==> src/rtl/mux_scan_sequencer.sv <==
// Scan sequencer for a 16:1 mux: steps the select over enabled channels, settles, captures, streams tagged samples.
// Optional SCAN_PARITY_EN adds smp_par, the XOR reduction of each captured word.
module mux_scan_sequencer #(
  parameter int unsigned WIDTH      = 16,
  parameter int unsigned SETTLE_CYC = 2
) (
  input  logic             clk,
  input  logic             rst,
  input  logic             start,
  input  logic             continuous,
  input  logic [15:0]      ch_mask,
  input  logic [WIDTH-1:0] mux_in,
  output logic [3:0]       sel,
  output logic [WIDTH-1:0] smp_data,
  output logic [3:0]       smp_ch,
  output logic             smp_valid,
  input  logic             smp_ready,
  output logic             busy,
  output logic             frame_done
`ifdef SCAN_PARITY_EN
  ,
  output logic             smp_par
`endif
);

  localparam int unsigned CH_W  = 4;
  localparam int unsigned N_CH  = 16;
  localparam int unsigned CNT_W = 4;

  typedef enum logic [1:0] {
    IDLE    = 2'd0,
    SETTLE  = 2'd1,
    CAPTURE = 2'd2,
    HOLD    = 2'd3
  } state_e;

  state_e            state_q, state_d;
  logic [CH_W-1:0]   sel_q, sel_d;
  logic [WIDTH-1:0]  data_q, data_d;
  logic [CH_W-1:0]   ch_q, ch_d;
  logic              valid_q, valid_d;
  logic              done_q, done_d;
  logic              busy_q, busy_d;
  logic [N_CH-1:0]   mask_q, mask_d;
  logic              cont_q, cont_d;
  logic [CNT_W-1:0]  cnt_q, cnt_d;
  logic [N_CH-1:0]   higher;
`ifdef SCAN_PARITY_EN
  logic              par_q, par_d;
`endif

  // Index of the lowest set bit; callers guarantee a nonzero mask.
  function automatic logic [CH_W-1:0] lowest_bit(input logic [N_CH-1:0] m);
    logic [CH_W-1:0] idx;
    idx = '0;
    for (int i = N_CH - 1; i >= 0; i--) begin
      if (m[i]) idx = CH_W'(i);
    end
    return idx;
  endfunction

  always_ff @(posedge clk) begin
    if (rst) begin
      state_q <= IDLE;
      sel_q   <= '0;
      data_q  <= '0;
      ch_q    <= '0;
      valid_q <= 1'b0;
      done_q  <= 1'b0;
      busy_q  <= 1'b0;
      mask_q  <= '0;
      cont_q  <= 1'b0;
      cnt_q   <= '0;
`ifdef SCAN_PARITY_EN
      par_q   <= 1'b0;
`endif
    end else begin
      state_q <= state_d;
      sel_q   <= sel_d;
      data_q  <= data_d;
      ch_q    <= ch_d;
      valid_q <= valid_d;
      done_q  <= done_d;
      busy_q  <= busy_d;
      mask_q  <= mask_d;
      cont_q  <= cont_d;
      cnt_q   <= cnt_d;
`ifdef SCAN_PARITY_EN
      par_q   <= par_d;
`endif
    end
  end

  always_comb begin
    state_d = state_q;
    sel_d   = sel_q;
    data_d  = data_q;
    ch_d    = ch_q;
    valid_d = valid_q;
    done_d  = 1'b0;
    mask_d  = mask_q;
    cont_d  = cont_q;
    cnt_d   = cnt_q;
`ifdef SCAN_PARITY_EN
    par_d   = par_q;
`endif
    // Enabled channels strictly above the current select (empty when sel is 15).
    higher  = mask_q & N_CH'({1'b1, {(N_CH - 1){1'b1}}, 1'b0} << sel_q);

    case (state_q)
      IDLE: begin
        if (start && (ch_mask != '0)) begin
          mask_d  = ch_mask;
          cont_d  = continuous;
          sel_d   = lowest_bit(ch_mask);
          cnt_d   = '0;
          state_d = SETTLE;
        end
      end
      SETTLE: begin
        cnt_d = cnt_q + CNT_W'(1);
        if (cnt_q == CNT_W'(SETTLE_CYC - 1)) state_d = CAPTURE;
      end
      CAPTURE: begin
        data_d  = mux_in;
        ch_d    = sel_q;
        valid_d = 1'b1;
`ifdef SCAN_PARITY_EN
        par_d   = ^mux_in;
`endif
        state_d = HOLD;
      end
      HOLD: begin
        if (valid_q && smp_ready) begin
          valid_d = 1'b0;
          if (higher != '0) begin
            sel_d   = lowest_bit(higher);
            cnt_d   = '0;
            state_d = SETTLE;
          end else begin
            done_d = 1'b1;
            if (cont_q) begin
              mask_d = ch_mask;
              if (ch_mask != '0) begin
                sel_d   = lowest_bit(ch_mask);
                cnt_d   = '0;
                state_d = SETTLE;
              end else begin
                state_d = IDLE;
              end
            end else begin
              state_d = IDLE;
            end
          end
        end
      end
      default: state_d = IDLE;
    endcase

    busy_d = (state_d != IDLE);
  end

  assign sel        = sel_q;
  assign smp_data   = data_q;
  assign smp_ch     = ch_q;
  assign smp_valid  = valid_q;
  assign busy       = busy_q;
  assign frame_done = done_q;
`ifdef SCAN_PARITY_EN
  assign smp_par    = par_q;
`endif

endmodule

==> config.mk <==
export PLATFORM = asap7
export DESIGN_NAME = mux_scan_sequencer
export DESIGN_NICKNAME = d
export VERILOG_FILES = /design/src/rtl/mux_scan_sequencer.sv
export SDC_FILE = /design/constraint.sdc
export NUM_CORES = 1
export LEC_CHECK = 0
export ABC_AREA = 0
export BUFFER_PORTS_ARGS = -buffer_cell BUFx3_ASAP7_75t_R
export CAP_MARGIN = 20
export CORE_ASPECT_RATIO = 0.6
export CORE_MARGIN = 1.5
export CORE_UTILIZATION = 55
export CORNER = BC
export CTS_CLUSTER_DIAMETER = 15
export DETAILED_ROUTE_END_ITERATION = 8
export PLACE_DENSITY = 0.9
export SYNTH_ARGS = -nofsm -noshare
export SYNTH_HDL_FRONTEND = slang
export SYNTH_SLANG_ARGS = --single-unit
==> constraint.sdc <==
# times in ps, capacitances in fF
create_clock -name clk -period 470 [get_ports clk]
set_input_delay 70.5 -clock clk [delete_from_list [all_inputs] [get_ports clk]]
set_output_delay 70.5 -clock clk [all_outputs]
set_load 1 [all_outputs]
==> asap7_excerpts/config.mk <==
# Some lines of asap7/config.mk
# The design's config.mk overrides what is set with ?=.
export DONT_USE_CELLS          = *x1p*_ASAP7* *xp*_ASAP7*
export DONT_USE_CELLS          += SDF* ICG*
export PLACE_DENSITY ?= 0.60
export MIN_ROUTING_LAYER       ?= M2
export MIN_CLK_ROUTING_LAYER   ?= M4
export MAX_ROUTING_LAYER       ?= M7
==> asap7_excerpts/tech.lef <==
# Some lines of asap7/lef/asap7_tech_1x_201209.lef
LAYER M2
  TYPE ROUTING ;
  DIRECTION HORIZONTAL ;
  WIDTH 0.018 ;
  PITCH 0.045 0.036 ;
END M2
LAYER M3
  TYPE ROUTING ;
  DIRECTION VERTICAL ;
  PITCH 0.036 ;
  WIDTH 0.018 ;
END M3
LAYER M4
  TYPE ROUTING ;
  DIRECTION HORIZONTAL ;
  PITCH 0.048 ;
  WIDTH 0.024 ;
END M4
LAYER M5
  TYPE ROUTING ;
  DIRECTION VERTICAL ;
  PITCH 0.048 ;
  WIDTH 0.024 ;
END M5
LAYER M6
  TYPE ROUTING ;
  DIRECTION HORIZONTAL ;
  PITCH 0.064 ;
  WIDTH 0.032 ;
END M6
LAYER M7
  TYPE ROUTING ;
  DIRECTION VERTICAL ;
  PITCH 0.064 ;
  WIDTH 0.032 ;
  TYPE ROUTING ;
  DIRECTION VERTICAL ;
END M7
# Some lines of asap7/lef/asap7sc7p5t_28_R_1x_220121a.lef
SITE asap7sc7p5t
  CLASS CORE ;
  SIZE 0.054 BY 0.270 ;
END asap7sc7p5t
==> asap7_excerpts/setRC.tcl <==
# Some lines of asap7/setRC.tcl
# kohm/um and fF/um, for estimates until the routed wires are extracted.
set_layer_rc -layer M2 -resistance 4.62311E-02 -capacitance 1.84542E-01
set_layer_rc -layer M3 -resistance 3.63251E-02 -capacitance 1.53955E-01
set_layer_rc -layer M4 -resistance 2.03083E-02 -capacitance 1.89434E-01
set_layer_rc -layer M5 -resistance 1.93005E-02 -capacitance 1.71593E-01
set_layer_rc -layer M6 -resistance 1.18619E-02 -capacitance 1.76146E-01
set_layer_rc -layer M7 -resistance 1.25311E-02 -capacitance 1.47030E-01
set_wire_rc -signal -resistance 3.23151E-02 -capacitance 1.73323E-01
set_wire_rc -clock -resistance 5.13971E-02 -capacitance 1.44549E-01
==> asap7_excerpts/cells.lib <==
/* Parts of the Liberty data used for synthesis and timing (excerpt, values as in the source). It
   holds, for a selection of cell families, the type with the most instances after synthesis of the
   first run. It also covers part of the worst setup path after layout of the first run. Some of
   that path's arcs have their delay table, in full. Where several tables fit an arc's edges, the
   slowest sets its delay; tables that set no delay on this path are left out. Units and nominal
   conditions, the same in each file, are given once. Everything else is left out. */
/* asap7/lib/NLDM/asap7sc7p5t_AO_RVT_FF_nldm_211120.lib.gz */
library (asap7sc7p5t_AO_RVT_FF_nldm_211120) {
  delay_model : table_lookup;
  capacitive_load_unit (1,ff);
  leakage_power_unit : "1pW";
  time_unit : "1ps";
  voltage_unit : "1V";
  nom_temperature : 0;
  nom_voltage : 0.77;
  operating_conditions (PVT_0P77V_0C) {
    process : 1;
    temperature : 0;
    voltage : 0.77;
  }
  lu_table_template (delay_template_7x7_x1) {
    variable_1 : input_net_transition;
    variable_2 : total_output_net_capacitance;
  }
  cell (AO22x2_ASAP7_75t_R) {
    area : 0.1458;
    pin (Y) {
      direction : output;
      function : "(A1 * A2) + (B1 * B2)";
      max_capacitance : 92.16;
      timing () {
        related_pin : "A2";
        timing_sense : positive_unate;
        timing_type : combinational;
        when : "(A1 * !B1 * B2)";
        cell_fall (delay_template_7x7_x1) {
          index_1 ("5, 10, 20, 40, 80, 160, 320");
          index_2 ("1.44, 2.88, 5.76, 11.52, 23.04, 46.08, 92.16");
          values ( \
            "18.6396, 21.1547, 25.3028, 32.551, 46.1926, 73.0182, 126.509", \
            "19.7787, 22.2858, 26.4425, 33.723, 47.3712, 74.196, 127.685", \
            "22.0403, 24.5384, 28.6781, 35.8588, 49.4978, 76.3142, 129.798", \
            "25.7284, 28.3092, 32.5235, 39.8767, 53.5751, 80.4097, 133.888", \
            "31.2185, 33.9721, 38.3532, 45.8211, 59.6102, 86.5007, 139.993", \
            "39.3826, 42.3197, 46.9387, 54.5775, 68.4304, 95.3977, 148.972", \
            "51.2522, 54.545, 59.5491, 67.5704, 81.7158, 108.709, 162.355" \
          );
        }
      }
    }
    pin (A1) {
      direction : input;
      capacitance : 0.572704;
    }
    pin (A2) {
      direction : input;
      capacitance : 0.622443;
    }
    pin (B1) {
      direction : input;
      capacitance : 0.609381;
    }
    pin (B2) {
      direction : input;
      capacitance : 0.648766;
    }
  }
}
/* asap7/lib/NLDM/asap7sc7p5t_INVBUF_RVT_FF_nldm_220122.lib.gz */
library (asap7sc7p5t_INVBUF_RVT_FF_nldm_211120) {
  cell (INVx1_ASAP7_75t_R) {
    area : 0.04374;
    leakage_power () {
      value : 32.6162;
    }
    pin (Y) {
      direction : output;
      function : "!A";
      max_capacitance : 46.08;
    }
    pin (A) {
      direction : input;
      capacitance : 0.683716;
    }
  }
}
/* asap7/lib/NLDM/asap7sc7p5t_OA_RVT_FF_nldm_211120.lib.gz */
library (asap7sc7p5t_OA_RVT_FF_nldm_211120) {
  lu_table_template (delay_template_7x7_x1) {
    variable_1 : input_net_transition;
    variable_2 : total_output_net_capacitance;
  }
  cell (OA211x2_ASAP7_75t_R) {
    area : 0.11664;
    leakage_power () {
      value : 109.87;
    }
    pin (Y) {
      direction : output;
      function : "(A1 * B * C) + (A2 * B * C)";
      max_capacitance : 92.16;
      timing () {
        related_pin : "B";
        timing_sense : positive_unate;
        timing_type : combinational;
        when : "(A1 * !A2 * C)";
        cell_rise (delay_template_7x7_x1) {
          index_1 ("5, 10, 20, 40, 80, 160, 320");
          index_2 ("1.44, 2.88, 5.76, 11.52, 23.04, 46.08, 92.16");
          values ( \
            "19.9853, 22.859, 27.6357, 35.9594, 51.4934, 81.8854, 142.439", \
            "21.0047, 23.8775, 28.6563, 36.9866, 52.5196, 82.9174, 143.468", \
            "23.1398, 26.0131, 30.7879, 39.1017, 54.6335, 85.0333, 145.587", \
            "26.4805, 29.3783, 34.2161, 42.6223, 58.17, 88.5883, 149.136", \
            "31.1731, 34.1676, 39.0616, 47.5133, 63.1819, 93.7542, 154.264", \
            "36.3598, 39.571, 44.6272, 53.0895, 68.7343, 99.3143, 159.993", \
            "40.5788, 44.1709, 49.7275, 58.5501, 74.2858, 104.497, 165.414" \
          );
        }
      }
    }
    pin (A1) {
      direction : input;
      capacitance : 0.541166;
    }
    pin (A2) {
      direction : input;
      capacitance : 0.570419;
    }
    pin (B) {
      direction : input;
      capacitance : 0.437017;
    }
    pin (C) {
      direction : input;
      capacitance : 0.447261;
    }
  }
}
/* asap7/lib/NLDM/asap7sc7p5t_SIMPLE_RVT_FF_nldm_211120.lib.gz */
library (asap7sc7p5t_SIMPLE_RVT_FF_nldm_250407) {
  cell (NAND2x1_ASAP7_75t_R) {
    area : 0.08748;
    cell_leakage_power : 73.0228;
    leakage_power () {
      value : 73.0228;
    }
    pin (Y) {
      direction : output;
      function : "(!A) + (!B)";
      max_capacitance : 46.08;
    }
    pin (A) {
      direction : input;
      capacitance : 1.07898;
    }
    pin (B) {
      direction : input;
      capacitance : 1.08055;
    }
  }
}
/* asap7/lib/NLDM/asap7sc7p5t_SEQ_RVT_FF_nldm_220123.lib */
library (asap7sc7p5t_SEQ_RVT_FF_nldm_220123) {
  cell (DFFHQNx1_ASAP7_75t_R) {
    area : 0.2916;
    leakage_power () {
      value : 150.698;
    }
    pin (QN) {
      direction : output;
      function : "IQN";
      max_capacitance : 46.08;
    }
    pin (CLK) {
      direction : input;
      capacitance : 0.52201;
    }
    pin (D) {
      direction : input;
      capacitance : 0.62135;
    }
    ff (IQN,IQNN) {
      clocked_on : "CLK";
      next_state : "!D";
    }
  }
}
Cells and area after synthesis of the first run, for the excerpt's cell types
{"cell": "INVx1", "count": 51, "total_area_um2": 2.231}
{"cell": "DFFHQNx1", "count": 49, "total_area_um2": 14.288}
{"cell": "OA211x2", "count": 41, "total_area_um2": 4.782}
{"cell": "NAND2x1", "count": 31, "total_area_um2": 2.712}
{"cell": "AO22x2", "count": 1, "total_area_um2": 0.146}
{"cell": "types not in the excerpt (29)", "count": 168, "total_area_um2": 17.627}
{"cell": "total", "count": 341, "total_area_um2": 41.786}

Worst setup path after layout of the first run, arc by arc
Loads are pin plus wire capacitance. Wire resistance can move a delay away from a plain table lookup.
{"block": "layout_launch", "path_kind": "reg-to-reg", "launch_clock_arrival_ps": 44.1}
{"cell": "DFFHQNx1", "pins": "CLK -> QN", "edge_in_out": "rise -> fall", "input_wire_delay_ps": 0.0, "in_slew_ps": 21.9, "load_cap_fF": 17.20, "cell_delay_ps": 81.6}
{"cell": "OR3x1", "pins": "A -> Y", "edge_in_out": "fall -> fall", "input_wire_delay_ps": 3.3, "in_slew_ps": 98.9, "load_cap_fF": 3.99, "cell_delay_ps": 45.5}
{"cell": "AO22x2", "pins": "A2 -> Y", "edge_in_out": "fall -> fall", "input_wire_delay_ps": 0.1, "in_slew_ps": 26.6, "load_cap_fF": 1.33, "cell_delay_ps": 23.0}
{"cell": "AO21x1", "pins": "B -> Y", "edge_in_out": "fall -> fall", "input_wire_delay_ps": 0.1, "in_slew_ps": 8.1, "load_cap_fF": 2.11, "cell_delay_ps": 19.5}
{"cell": "OA21x2", "pins": "A1 -> Y", "edge_in_out": "fall -> fall", "input_wire_delay_ps": 0.2, "in_slew_ps": 14.3, "load_cap_fF": 4.86, "cell_delay_ps": 24.0}
{"cell": "OR4x1", "pins": "B -> Y", "edge_in_out": "fall -> fall", "input_wire_delay_ps": 0.8, "in_slew_ps": 17.7, "load_cap_fF": 28.34, "cell_delay_ps": 86.7}
{"cell": "NAND2x1", "pins": "B -> Y", "edge_in_out": "fall -> rise", "input_wire_delay_ps": 13.8, "in_slew_ps": 163.9, "load_cap_fF": 0.81, "cell_delay_ps": 26.9}
{"cell": "OA211x2", "pins": "B -> Y", "edge_in_out": "rise -> rise", "input_wire_delay_ps": 0.1, "in_slew_ps": 29.5, "load_cap_fF": 0.89, "cell_delay_ps": 23.6}
{"block": "layout_path_end", "arrival_time_ps": 393.4, "required_ps": 505.9, "path_slack_ps": 112.5}

==> results of run 1 <==
==> metal layers <==
layer	part of all wire (%)	global-route usage [%]	vias to the layer above
M2	39	19.41	1750
M6	0	0	0
M3	42	12.87	291
M7	0	0	-
M5	3.9	1.999	0
M4	16	4.021	47
M1	-	-	1302
==> worst max-delay path: cells and delay by family (launching register included) <==
kind	cells	cell delay [ps]
AND/OR/NAND/NOR	3	159
AO/OA/AOI/OAI	4	90
flip-flops	1	82
==> Yosys cell counts, drive strengths merged, types with 6 or more instances <==
| master | n | area, sq um |
|---|---|---|
| OR4 | 14 | 1.429 |
| NAND2 | 31 | 2.712 |
| OA21 | 6 | 0.6124 |
| OA211 | 41 | 4.782 |
| AO22 | 7 | 0.9331 |
| OR2 | 8 | 0.6998 |
| DFFHQN | 49 | 14.29 |
| INV | 51 | 2.231 |
| NOR2 | 13 | 1.137 |
| AO21 | 17 | 1.487 |
| OR3 | 27 | 2.362 |
| OAI21 | 7 | 0.8165 |
| BUF | 20 | 1.793 |
| AND2 | 11 | 1.021 |
| AOI21 | 8 | 0.9331 |
==> stage by stage <==
| step | area (sq um) | cells | hold WS [ps] | setup slack, ps | utilization, % |
|---|---|---|---|---|---|
| 2_1_floorplan | 41.79 | 341 | 41.22 | 213.2 | - |
| 3_3_place_gp | 46.90 | 432 | 42.81 | 129.5 | 64.44 |
| 3_5_place_dp | 46.90 | 432 | 43.87 | 124.8 | 64.44 |
| 4_1_cts | 47.92 | 440 | 30.62 | 122.5 | 65.85 |
| 5_1_grt | 47.92 | 440 | 30.50 | 107.8 | 65.85 |
| 6_report | 47.92 | 440 | 31.09 | 112.5 | 65.85 |
==> flip-flops by register name, summed over array words and instances (netlist names), 2 cells and up <==
register  count
mask_q       15
sel           4
state_q       2
cnt_q         4
smp_ch        4
smp_data     16
==> worst paths after layout <==
check              end  slack, ps  depth (start not counted)
max          mask_q[4]        112                          7
min          smp_valid         31                          2
max reg2reg  mask_q[4]        112                          7
min reg2reg  smp_valid         45                          2
==> power groups by stage <==
| stage | Combinational, mW | Clock (mW) | Sequential, mW |
|---|---|---|---|
| global placement | 0.140 | 0 | 0.206 |
| finish | 0.143 | 0.0902 | 0.201 |
| detailed placement | 0.141 | 0 | 0.207 |
| CTS | 0.142 | 0.0897 | 0.200 |
| floorplan | 0.127 | 0 | 0.195 |
| global route | 0.148 | 0.0953 | 0.202 |
==> logic make-up after synthesis <==
logic type / synth area share (%)
and+or+nand+nor: 25.12
AOI/OAI and AO/OA: 30.67
DFF: 34.19
xor gates and xnor gates: 0.3838
buffers and inverters: 9.630
==> area by class of cell <==
type	instances	area, sq um
Tap cell	48	1.400
Inverter	51	2.231
Fill cell	354	24.86
Clock buffer	5	0.5103
Timing Repair Buffer	63	5.511
Sequential cell	49	14.29
Multi-Input combinational cell	221	23.47
Clock inverter	3	0.5103
==> summary.md, run 1 <==
| Metric | Value |
|---|---|
| Placement Rows | 24 |
| Switching pwr | 0.1495 mW |
| Post-Route Skew | 3.595 ps |
| Largest net degree at the start of global routing | 44 |
| Top Ports | 64 |
| Sequential Power Share | 46.3% |
| Total CTS buffers | 5 |
| Status | finished clean |
| Pre-Repair DR Iteration Count | 4 |
| Total die area | 139.0 sq um |
| Max Root-Sink Buffers | 2 |
| M2 wire length | 358 um |
| Highest-count cells in the layout ignoring fill and taps | 63 x BUFx3, 51 x INVx1, 49 x DFFHQNx1 |
| Root Driver | BUFx4 |
| CP max-delay cell | OR4x1 |
| Core area | 72.78 sq um |
| Distinct cells, synth | 34 |
| Die Wd | 14.25 um |
| Total Power | 0.4340 mW |
| H-tree Lvls | 2 |
| GR Overflow Total | 0 |
| CTS resizes | 0 |
| Unrepaired setup endpoints after global routing | no |
| Arr. time, crit path | 393 ps |
| M4 wire length | 144 um |
| Final worst path period share | 76.07% |
| Vias per cell | 7.705 |
| CTS sink count | 49 |
| Hold Fails Final Rpt | 0 |
| Worst-skew pair later-pin latency | 45 ps |
| Max-Cap Viols | 0 |
| Clk slew on worst S/H paths | 22 ps |
| WS Path Type | reg -> reg |
| Worst reg2reg path startpoint | sel[3] |
| Final setup violation count | 0 |
| Power Dens Cells | 9056 nW/um^2 |
| CTS tree | done |
| First-pass GRT wire length | 1443 um |
| Initial core utilization | 57.41% |
| Syn_nets | 378 |
| 1st-iter DRT viols | 122 |
| Worst-Margin Slew | 189.7 ps |
| Synthesized flop and latch total | 49 |
| CP Capture Type | flip-flop |
| Yosys Warn Count | 1 |
| Setup tns final | 0 ps |
| Origin of the worst setup path | sel[3] |
| Pleak | 30.06 nW |
| Drt drc | 0 |
| Hold buffer count at CTS | 0 |
| Die H | 9.751 um |
| Routability cong. | 0.5618 |
| Gr usage total | 7.832% |
| P_int | 0.2845 mW |
| Fmax | 2.797 GHz |
| VDD IR max | 0.004333 V |
| Setup bufs post-CTS | 0 |
| CP max stage delay | 87 ps |
| Comb pwr share | 33.0% |
| Fraction of registers with async set/reset | 0% |
| Number of antenna diodes | 0 |
| Slew HR | 40.70% |
| Power share of the clock group | 20.8% |
| HP Start | rst |
| PortBufs | 63 |
| Startpoint Class | flip-flop |
| Period minus WS final | 357.5 ps |
| Mapped Area | 41.79 sq um |
| Hold Path Class | in -> reg |
| Layout Nets | 428 |
| WP data required | 506 ps |
| Routed length per instance | 2.095 um |
| M3 Routed Length | 383 um |
| Share of layout cells above drive strength 1 | 36.99% |
| Sw frac | 34.44% |
| Syn_area_per_cell | 0.1225 sq um |
| Cells along the critical path | OR3x1 > AO22x2 > AO21x1 > OA21x2 > OR4x1 > NAND2x1 > OA211x2 |
| Ys flop type | DFFHQNx1 |
| Post-DRT Antenna Nets | 0 |
| Vias in the first global route | 2960 |
| Most common cell after layout, fill and taps aside | BUFx3 |
| Slew Viols, Final | 0 |
| Synth-to-Final Area Change | 14.69% |
| Cells after Synth | 341 |
| Register area share after synthesis | 34.19% |
| Routed via count | 3390 |
| DP Wirelength | 694 um |
| Critical-path maximum fanout | 30 |
| Total Wirelength | 922 um |
(Power assumes the default switching activity.)
==> run 2, diff against run 1 <==
--- a/config.mk
+++ b/config.mk
@@ -5,7 +5,7 @@
 export SDC_FILE = /design/constraint.sdc
 export NUM_CORES = 1
 export LEC_CHECK = 0
-export ABC_AREA = 0
+export ABC_AREA = 1
 export BUFFER_PORTS_ARGS = -buffer_cell BUFx3_ASAP7_75t_R
 export CAP_MARGIN = 20
 export CORE_ASPECT_RATIO = 0.6
@@ -14,7 +14,7 @@
 export CORNER = BC
 export CTS_CLUSTER_DIAMETER = 15
 export DETAILED_ROUTE_END_ITERATION = 8
-export PLACE_DENSITY = 0.9
+export PLACE_DENSITY = 0.89
 export SYNTH_ARGS = -nofsm -noshare
 export SYNTH_HDL_FRONTEND = slang
 export SYNTH_SLANG_ARGS = --single-unit
==> constraint.sdc (replaced) <==
# times in ps, capacitances in fF
create_clock -name clk -period 355 [get_ports clk]
set_input_delay 53.25 -clock clk [delete_from_list [all_inputs] [get_ports clk]]
set_output_delay 53.25 -clock clk [all_outputs]
set_load 1 [all_outputs]
==> run 2 against run 1 <==
Net effect: fmax up 26%; cell area up 1.9%; via count down 8.6%; sequential share of layout area down 0.54 points; combinational power up 40%; core utilization up 1.2 points; critical endpoint is now sel[1]; critical path type unchanged; synthesized cell count up 3.8%.
==> summary.md, run 2 <==
| Metric | Value |
|---|---|
| 1st-iter DRT viols | 70 (-43%) |
| WS Path Type | reg -> reg |
| Worst R2R End | sel[1] |
| Worst-Margin Slew | 117.2 ps (-72.55 ps) |
| Setup bufs post-CTS | 0 (unchanged) |
| Clk slew on worst S/H paths | 23 ps (about the same) |
| Routed via count | 3097 (-8.6%) |
| Cells along the critical path | INVx2 > AO21x1 > AND2x2 > NAND2x1 > NOR2x2 > NAND2x2 > NOR2x1 > OR3x1 > AO21x1 > NOR2x1 |
| Crit-path leading delay family | simple AND/OR/NAND/NOR gates |
| Syn_nets | 391 (+3.4%) |
| Vias per cell | 6.733 (-13%) |
| Status | finished clean |
| Arr. time, crit path | 321 ps (-72 ps) |
| Largest area contributor in the netlist | DFFHQNx1 |
| Fmax | 3.511 GHz (+26%) |
| DP Wirelength | 703.8 um (+1.4%) |
| Distinct cells, synth | 32 (-5.9%) |
| Total die area | 139.2 sq um (+0.16%) |
| Placement Rows | 24 (unchanged) |
| Highest-count cells in the layout ignoring fill and taps | 74 x INVx1, 65 x BUFx3, 60 x OA21x2 |
| DP Worst Slack | 74.32 ps (-50.43 ps) |
| Post-Route Skew | 3.250 ps (-0.3447 ps) |
| Post-DRT Antenna Nets | 0 (unchanged) |
| HP Start | mux_in[11] |
| Routability cong. | 0.5909 (+5.2%) |
| Period minus WS final | 284.8 ps (-72.74 ps) |
| Slew Viols, Final | 0 (unchanged) |
| Hold Path End | smp_data[11] |
| Routed length per instance | 1.865 um (-11%) |
| CTS sink count | 49 (unchanged) |
| Number of antenna diodes | 0 (unchanged) |
| Hold Path Class | in -> reg |
| Synthesized flop and latch total | 49 (unchanged) |
| Power Dens Cells | 12450 nW/um^2 (+37%) |
| Total Wirelength | 858 um (-6.9%) |
| Vias in the first global route | 2837 (-4.2%) |
| Pleak | 31.82 nW (+5.9%) |
| Mapped Area | 41.87 sq um (+0.21%) |
| CP max stage delay | 75 ps (-12 ps) |
| Unrepaired setup endpoints after global routing | no |
| Final setup violation count | 0 (unchanged) |
| FF-to-FF path depth | 10 (+3) |
| Setup tns final | 0 ps (unchanged) |
| Yosys Warn Count | 1 (unchanged) |
| Pre-Repair DR Iteration Count | 4 (unchanged) |
| Worst reg2reg path startpoint | sel[3] |
| Initial core utilization | 57.53% (+0.12 points) |
| Largest net degree at the start of global routing | 31 (-30%) |
| Top Ports | 64 (unchanged) |
| Ys flop type | DFFHQNx1 |
| CP max-delay cell | DFFHQNx1 |
| Worst-skew pair later-pin latency | 45 ps (about the same) |
| Max Root-Sink Buffers | 2 (unchanged) |
| Layout Nets | 448 (+4.7%) |
| Critical-path maximum fanout | 12 (-60%) |
| Setup ws final | 70.22 ps (-42.26 ps) |
| Most common cell after layout, fill and taps aside | INVx1 |
| Final worst path period share | 80.22% (+4.2 points) |
| Core area | 72.78 sq um (unchanged) |
| Synth cell count leaders | 74 x INVx1, 60 x OA21x2, 49 x DFFHQNx1, 31 x AOI21x1, 28 x NOR2x1 |
| CP Capture Type | flip-flop |
| Register area | 14.29 sq um (unchanged) |
| Fraction of registers with async set/reset | 0% (unchanged) |
| Gr usage total | 7.679% (-0.15 points) |
| Die Wd | 14.26 um (about the same) |
| Slew HR | 63.38% (+23 points) |
| Total CTS buffers | 5 (unchanged) |
| Cells after Synth | 354 (+3.8%) |
| CTS tree | done |
| Hold Fails Final Rpt | 0 (unchanged) |
| First-pass GRT wire length | 1401 um (-2.9%) |
| Top-count cell post-synth | INVx1 |
| Die H | 9.758 um (about the same) |
| Dpl cells | 452 (+4.6%) |
| Internal reg-to-reg setup slack | 70 ps (-42 ps) |
| Share of layout cells above drive strength 1 | 40.53% (+3.5 points) |
| GR Overflow Total | 0 (unchanged) |
| Max reg flops | 16 (unchanged) |
| CTS resizes | 0 (unchanged) |
| Crit. path cell count | 10 (+3) |
| WP data required | 391 ps (-115 ps) |
| Area of the multi-input gates | 22.51 sq um (-4.1%) |
| Register area share after synthesis | 34.12% (-0.071 points) |
| Hold Path Cell Cnt | 2 (unchanged) |
| Hold buffer count at CTS | 0 (unchanged) |
| Syn_area_per_cell | 0.1183 sq um (-3.5%) |
| PortBufs | 63 (unchanged) |
| Top-area cell type share of the netlist area | 34.12% (-0.071 points) |
| Startpoint Class | flip-flop |
| Synth-to-Final Area Change | 16.57% |
| CP bufs+invs | 1 (+1) |
| Non-Filler Instances | 460 (+4.5%) |
| Fill cells | 377 (+6.5%) |
| H-tree Lvls | 2 (unchanged) |
| VDD IR max | 0.006593 V (+52%) |
| Max-Cap Viols | 0 (unchanged) |
| Synth area leaders | DFFHQNx1 34%, OA21x2 15%, AOI21x1 8.6%, INVx1 7.7%, NOR2x1 5.8% |
| Root Driver | BUFx4 |
| Drt drc | 0 (unchanged) |
[run 2: cell type report]
| class | instances | share of cell area [%] |
|---|---|---|
| inverter | 78 | 7.288 |
| timing repair buffer | 65 | 11.65 |
| tap | 48 | 2.867 |
| multi-input combinational | 212 | 46.12 |
| sequential | 49 | 29.27 |
| clock inverter | 2 | 0.8662 |
| clock buffer | 6 | 1.941 |
[run 2: layer usage]
metal	track usage, %	wire (um)	vias up
M1	-	-	1238
M6	0	0	0
M7	0	0	-
M2	19.08	366	1598
M3	12.92	358	216
M5	2.116	31	0
M4	3.407	101	45
[run 2: worst register-to-register path: stages, from the launching register on]
cell and delay, ps:
DFFHQNx1 75, INVx2 25, AO21x1 23, AND2x2 17, NAND2x1 16, NOR2x2 14, NAND2x2 17, NOR2x1 14
OR3x1 41, AO21x1 27, NOR2x1 8
[run 2: how the worst max path moves through the flow]
| stage | slack, ps | startpoint | end |
|---|---|---|---|
| floorplan | 102 | sel[1] | mask_q[8] |
| global placement | 79 | ch_mask[6] | mask_q[8] |
| detailed placement | 74 | sel[3] | mask_q[5] |
| CTS | 74 | sel[3] | sel[1] |
| global route | 61 | sel[3] | sel[1] |
| finish | 70 | sel[3] | sel[1] |
[run 2: power breakdown]
group	switching (mW)	total, mW	internal, mW
Combinational	0.112	0.200	0.0885
Clock	0.0783	0.155	0.0767
Sequential	0.0145	0.252	0.238
[run 2: cells by family after synthesis]
family,Yosys count,share of synthesized area (%)
AOI/OAI and AO/OA,125,31.96
buffers and inverters,93,12.12
and+or+nand+nor,85,21.03
DFF,49,34.12
xor gates and xnor gates,2,0.7660
[run 2: through the flow]
stage | power [mW] | utilization, % | area, sq um | hold slack [ps]
floorplan | 0.4315 | - | 41.87 | 44.21
global placement | 0.4580 | 65.18 | 47.44 | 45.17
detailed placement | 0.4606 | 65.18 | 47.44 | 45.82
CTS | 0.6087 | 67.07 | 48.81 | 19.09
global route | 0.6262 | 67.07 | 48.81 | 17.34
finish | 0.6077 | 67.07 | 48.81 | 19.71
==> run 3, diff against run 2 <==
--- a/config.mk
+++ b/config.mk
@@ -10,11 +10,11 @@
 export CAP_MARGIN = 20
 export CORE_ASPECT_RATIO = 0.6
 export CORE_MARGIN = 1.5
-export CORE_UTILIZATION = 55
+export CORE_UTILIZATION = 51
 export CORNER = BC
 export CTS_CLUSTER_DIAMETER = 15
 export DETAILED_ROUTE_END_ITERATION = 8
-export PLACE_DENSITY = 0.89
+export PLACE_DENSITY = 0.88
 export SYNTH_ARGS = -nofsm -noshare
 export SYNTH_HDL_FRONTEND = slang
 export SYNTH_SLANG_ARGS = --single-unit
==> constraint.sdc (replaced) <==
# times in ps, capacitances in fF
create_clock -name clk -period 249 [get_ports clk]
set_input_delay 37.35 -clock clk [delete_from_list [all_inputs] [get_ports clk]]
set_output_delay 37.35 -clock clk [all_outputs]
set_load 1 [all_outputs]
==> run 3 against run 2 <==
Net effect: the flow now finishes with violations (negative setup slack); hold slack worse by 16 ps; critical path depth increased by 2; clock skew shrank 0.31 ps; die area up 5.8%; core utilization grew 0.081 points; count of clock-buffer cells in the layout unchanged; critical endpoint is now mask_q[9]; largest cell class unchanged; largest power group unchanged; highest routed layer unchanged.
==> summary.md, run 3 (same netlist as run 2, synthesis figures left out) <==
| Metric | Value |
|---|---|
| Setup ws final | -1.928 ps (-72.15 ps) |
| CP bufs+invs | 2 (+1) |
| Comb pwr share | 39.1% (+6.1 points) |
| DP Wirelength | 722.1 um (+2.6%) |
| HP Start | mux_in[10] |
| Pre-Repair DR Iteration Count | 3 (-1) |
| Sw frac | 33.69% (about the same) |
| Crit-path leading delay family | simple AND/OR/NAND/NOR gates |
| Fmax | 3.985 GHz (+13%) |
| H-tree Lvls | 2 (unchanged) |
| CP Capture Type | flip-flop |
| Post-Route Skew | 2.936 ps (-0.3147 ps) |
| Critical-path maximum fanout | 15 (+3) |
| Setup tns final | -6.212 ps (-6.212 ps) |
| First-pass GRT wire length | 1402 um (about the same) |
| Worst reg2reg path startpoint | sel[1] |
| Hold buffer count at CTS | 0 (unchanged) |
| Die H | 10.02 um (+2.7%) |
| Status | finished with violations |
| Failing checks | negative setup slack |
| Layout Nets | 488 (+8.9%) |
| Sequential Power Share | 39.9% (-1.6 points) |
| Startpoint Class | flip-flop |
| Root Driver | BUFx4 |
| Synth-to-Final Area Change | 26.25% |
| Total CTS buffers | 5 (unchanged) |
| Core area | 78.73 sq um (+8.2%) |
| DP Worst Slack | -3.998 ps (-78.32 ps) |
| Number of antenna diodes | 0 (unchanged) |
| Largest net degree at the start of global routing | 23 (-26%) |
| Gr usage total | 7.482% (-0.20 points) |
| CP max-delay cell | DFFHQNx2 |
| Worst-Margin Slew | 113.4 ps (-3.761 ps) |
| Top Ports | 64 (unchanged) |
| Unrepaired setup endpoints after global routing | yes |
| Max Root-Sink Buffers | 2 (unchanged) |
| PortBufs | 63 (unchanged) |
| Total Wirelength | 913 um (+6.4%) |
| Switching pwr | 0.3020 mW (+48%) |
| WP data required | 286 ps (-105 ps) |
| Max reg flops | 16 (unchanged) |
| Post-layout util | 67.15% (+0.081 points) |
| Most common cell after layout, fill and taps aside | BUFx3 |
| Cells along the critical path | NOR2x2 > BUFx3 > AOI21x1 > NOR2x2 > NAND2x2 > NOR2x2 > NAND2x2 > NAND2x2 > AND3x4 > BUFx12f > AOI21x1 > OA21x2 |
| Final setup violation count | 7 (+7) |
| Hold Path Cell Cnt | 2 (unchanged) |
| Pleak | 35.91 nW (+13%) |
| CTS sink count | 49 (unchanged) |
| Slew HR | 64.55% (+1.2 points) |
| Fill cells | 394 (+4.5%) |
| Hold Path End | smp_data[10] |
| Drt drc | 0 (unchanged) |
| P_int | 0.5944 mW (+48%) |
| Highest-count cells in the layout ignoring fill and taps | 99 x BUFx3, 73 x INVx1, 60 x OA21x2 |
| Internal reg-to-reg setup slack | -2 ps (-72 ps) |
| Routability cong. | 0.5750 (-2.7%) |
| CTS tree | done |
| Placement Rows | 25 (+4.2%) |
| Power Dens Cells | 16960 nW/um^2 (+36%) |
| Worst-skew pair later-pin latency | 45 ps (about the same) |
| Routed length per instance | 1.819 um (-2.5%) |
| Final worst path period share | 100.8% (+21 points) |
| Slew Viols, Final | 0 (unchanged) |
| Die Wd | 14.70 um (+3.0%) |
| VDD IR max | 0.004402 V (-33%) |
| Worst R2R End | mask_q[9] |
| FF-to-FF path depth | 12 (+2) |
| Arr. time, crit path | 288 ps (-33 ps) |
| CP max stage delay | 61 ps (-14 ps) |
| Initial core utilization | 53.19% (-4.3 points) |
| Post-DRT Antenna Nets | 0 (unchanged) |
| GR Overflow Total | 0 (unchanged) |
| Hold Path Class | in -> reg |
| Vias per cell | 6.462 (-4.0%) |
| Power share of the clock group | 21.0% (-4.5 points) |
| Clk slew on worst S/H paths | 22 ps (about the same) |
| WS Path Type | reg -> reg |
| Period minus WS final | 250.9 ps (-33.85 ps) |
| Routed via count | 3244 (+4.7%) |
| Share of layout cells above drive strength 1 | 46.90% (+6.4 points) |
| Max-Cap Viols | 0 (unchanged) |
| Hold Fails Final Rpt | 0 (unchanged) |
| Total die area | 147.2 sq um (+5.8%) |
| 1st-iter DRT viols | 49 (-30%) |
| Vias in the first global route | 3051 (+7.5%) |
==> run 3: power by group through the flow <==
stage          Combinational, mW  Clock [mW]  Sequential (mW)
2_1_floorplan              0.249           0            0.367
3_3_place_gp               0.320           0            0.369
3_5_place_dp               0.323           0            0.369
4_1_cts                    0.325       0.189            0.357
5_1_grt                    0.363       0.198            0.359
6_report                   0.351       0.188            0.358
==> run 3: worst max path at each step <==
stage                 end    from  slack (ps)  cells after the start
2_1_floorplan   mask_q[8]  sel[1]           2                     12
3_3_place_gp       sel[1]  sel[1]          -1                     11
3_5_place_dp       sel[2]  sel[1]          -4                     11
4_1_cts        mask_q[12]  sel[1]         0.7                     12
5_1_grt         mask_q[9]  sel[1]          -8                     12
6_report        mask_q[9]  sel[1]          -2                     12
==> run 3: layout make-up <==
cell class | instances | area, sq um | area share (%)
tap | 50 | 1.458 | 2.758
sequential | 49 | 14.30 | 27.05
timing repair buffer | 105 | 9.652 | 18.26
inverter | 78 | 3.572 | 6.757
clock buffer | 6 | 0.7436 | 1.407
clock inverter | 2 | 0.3937 | 0.7446
multi-input combinational | 212 | 22.74 | 43.02
==> run 3: metal layers <==
layer  GRT usage (%)  routed length, um
M7                 0                  0
M6                 0                  0
M5             2.670                 39
M4             2.947                122
M3             12.43                384
M2             18.68                366
==> run 3: metrics by stage <==
step / power, mW / hold slack (ps) / cell area (sq um) / instances
after floorplan: 0.6154 / 42.92 / 41.89 / 354
after global placement: 0.6888 / 45.06 / 50.64 / 487
after detailed placement: 0.6926 / 45.59 / 50.64 / 487
after CTS: 0.8719 / 3.193 / 51.79 / 495
after global routing: 0.9208 / 1.694 / 52.87 / 502
final: 0.8964 / 3.819 / 52.87 / 502
==> run 3: worst register-to-register path, stage by stage (launching register included) <==
cell and delay (ps):
DFFHQNx2 61, NOR2x2 18, BUFx3 17, AOI21x1 13
NOR2x2 13, NAND2x2 14, NOR2x2 12, NAND2x2 15
NAND2x2 9, AND3x4 22, BUFx12f 19, AOI21x1 12
OA21x2 18
==> run 3: timing repair <==
item	in CTS	in global routing
resized for setup	1	7
endpoints found under the setup margin	2	19
setup buffers	0	7
pin swaps	0	11
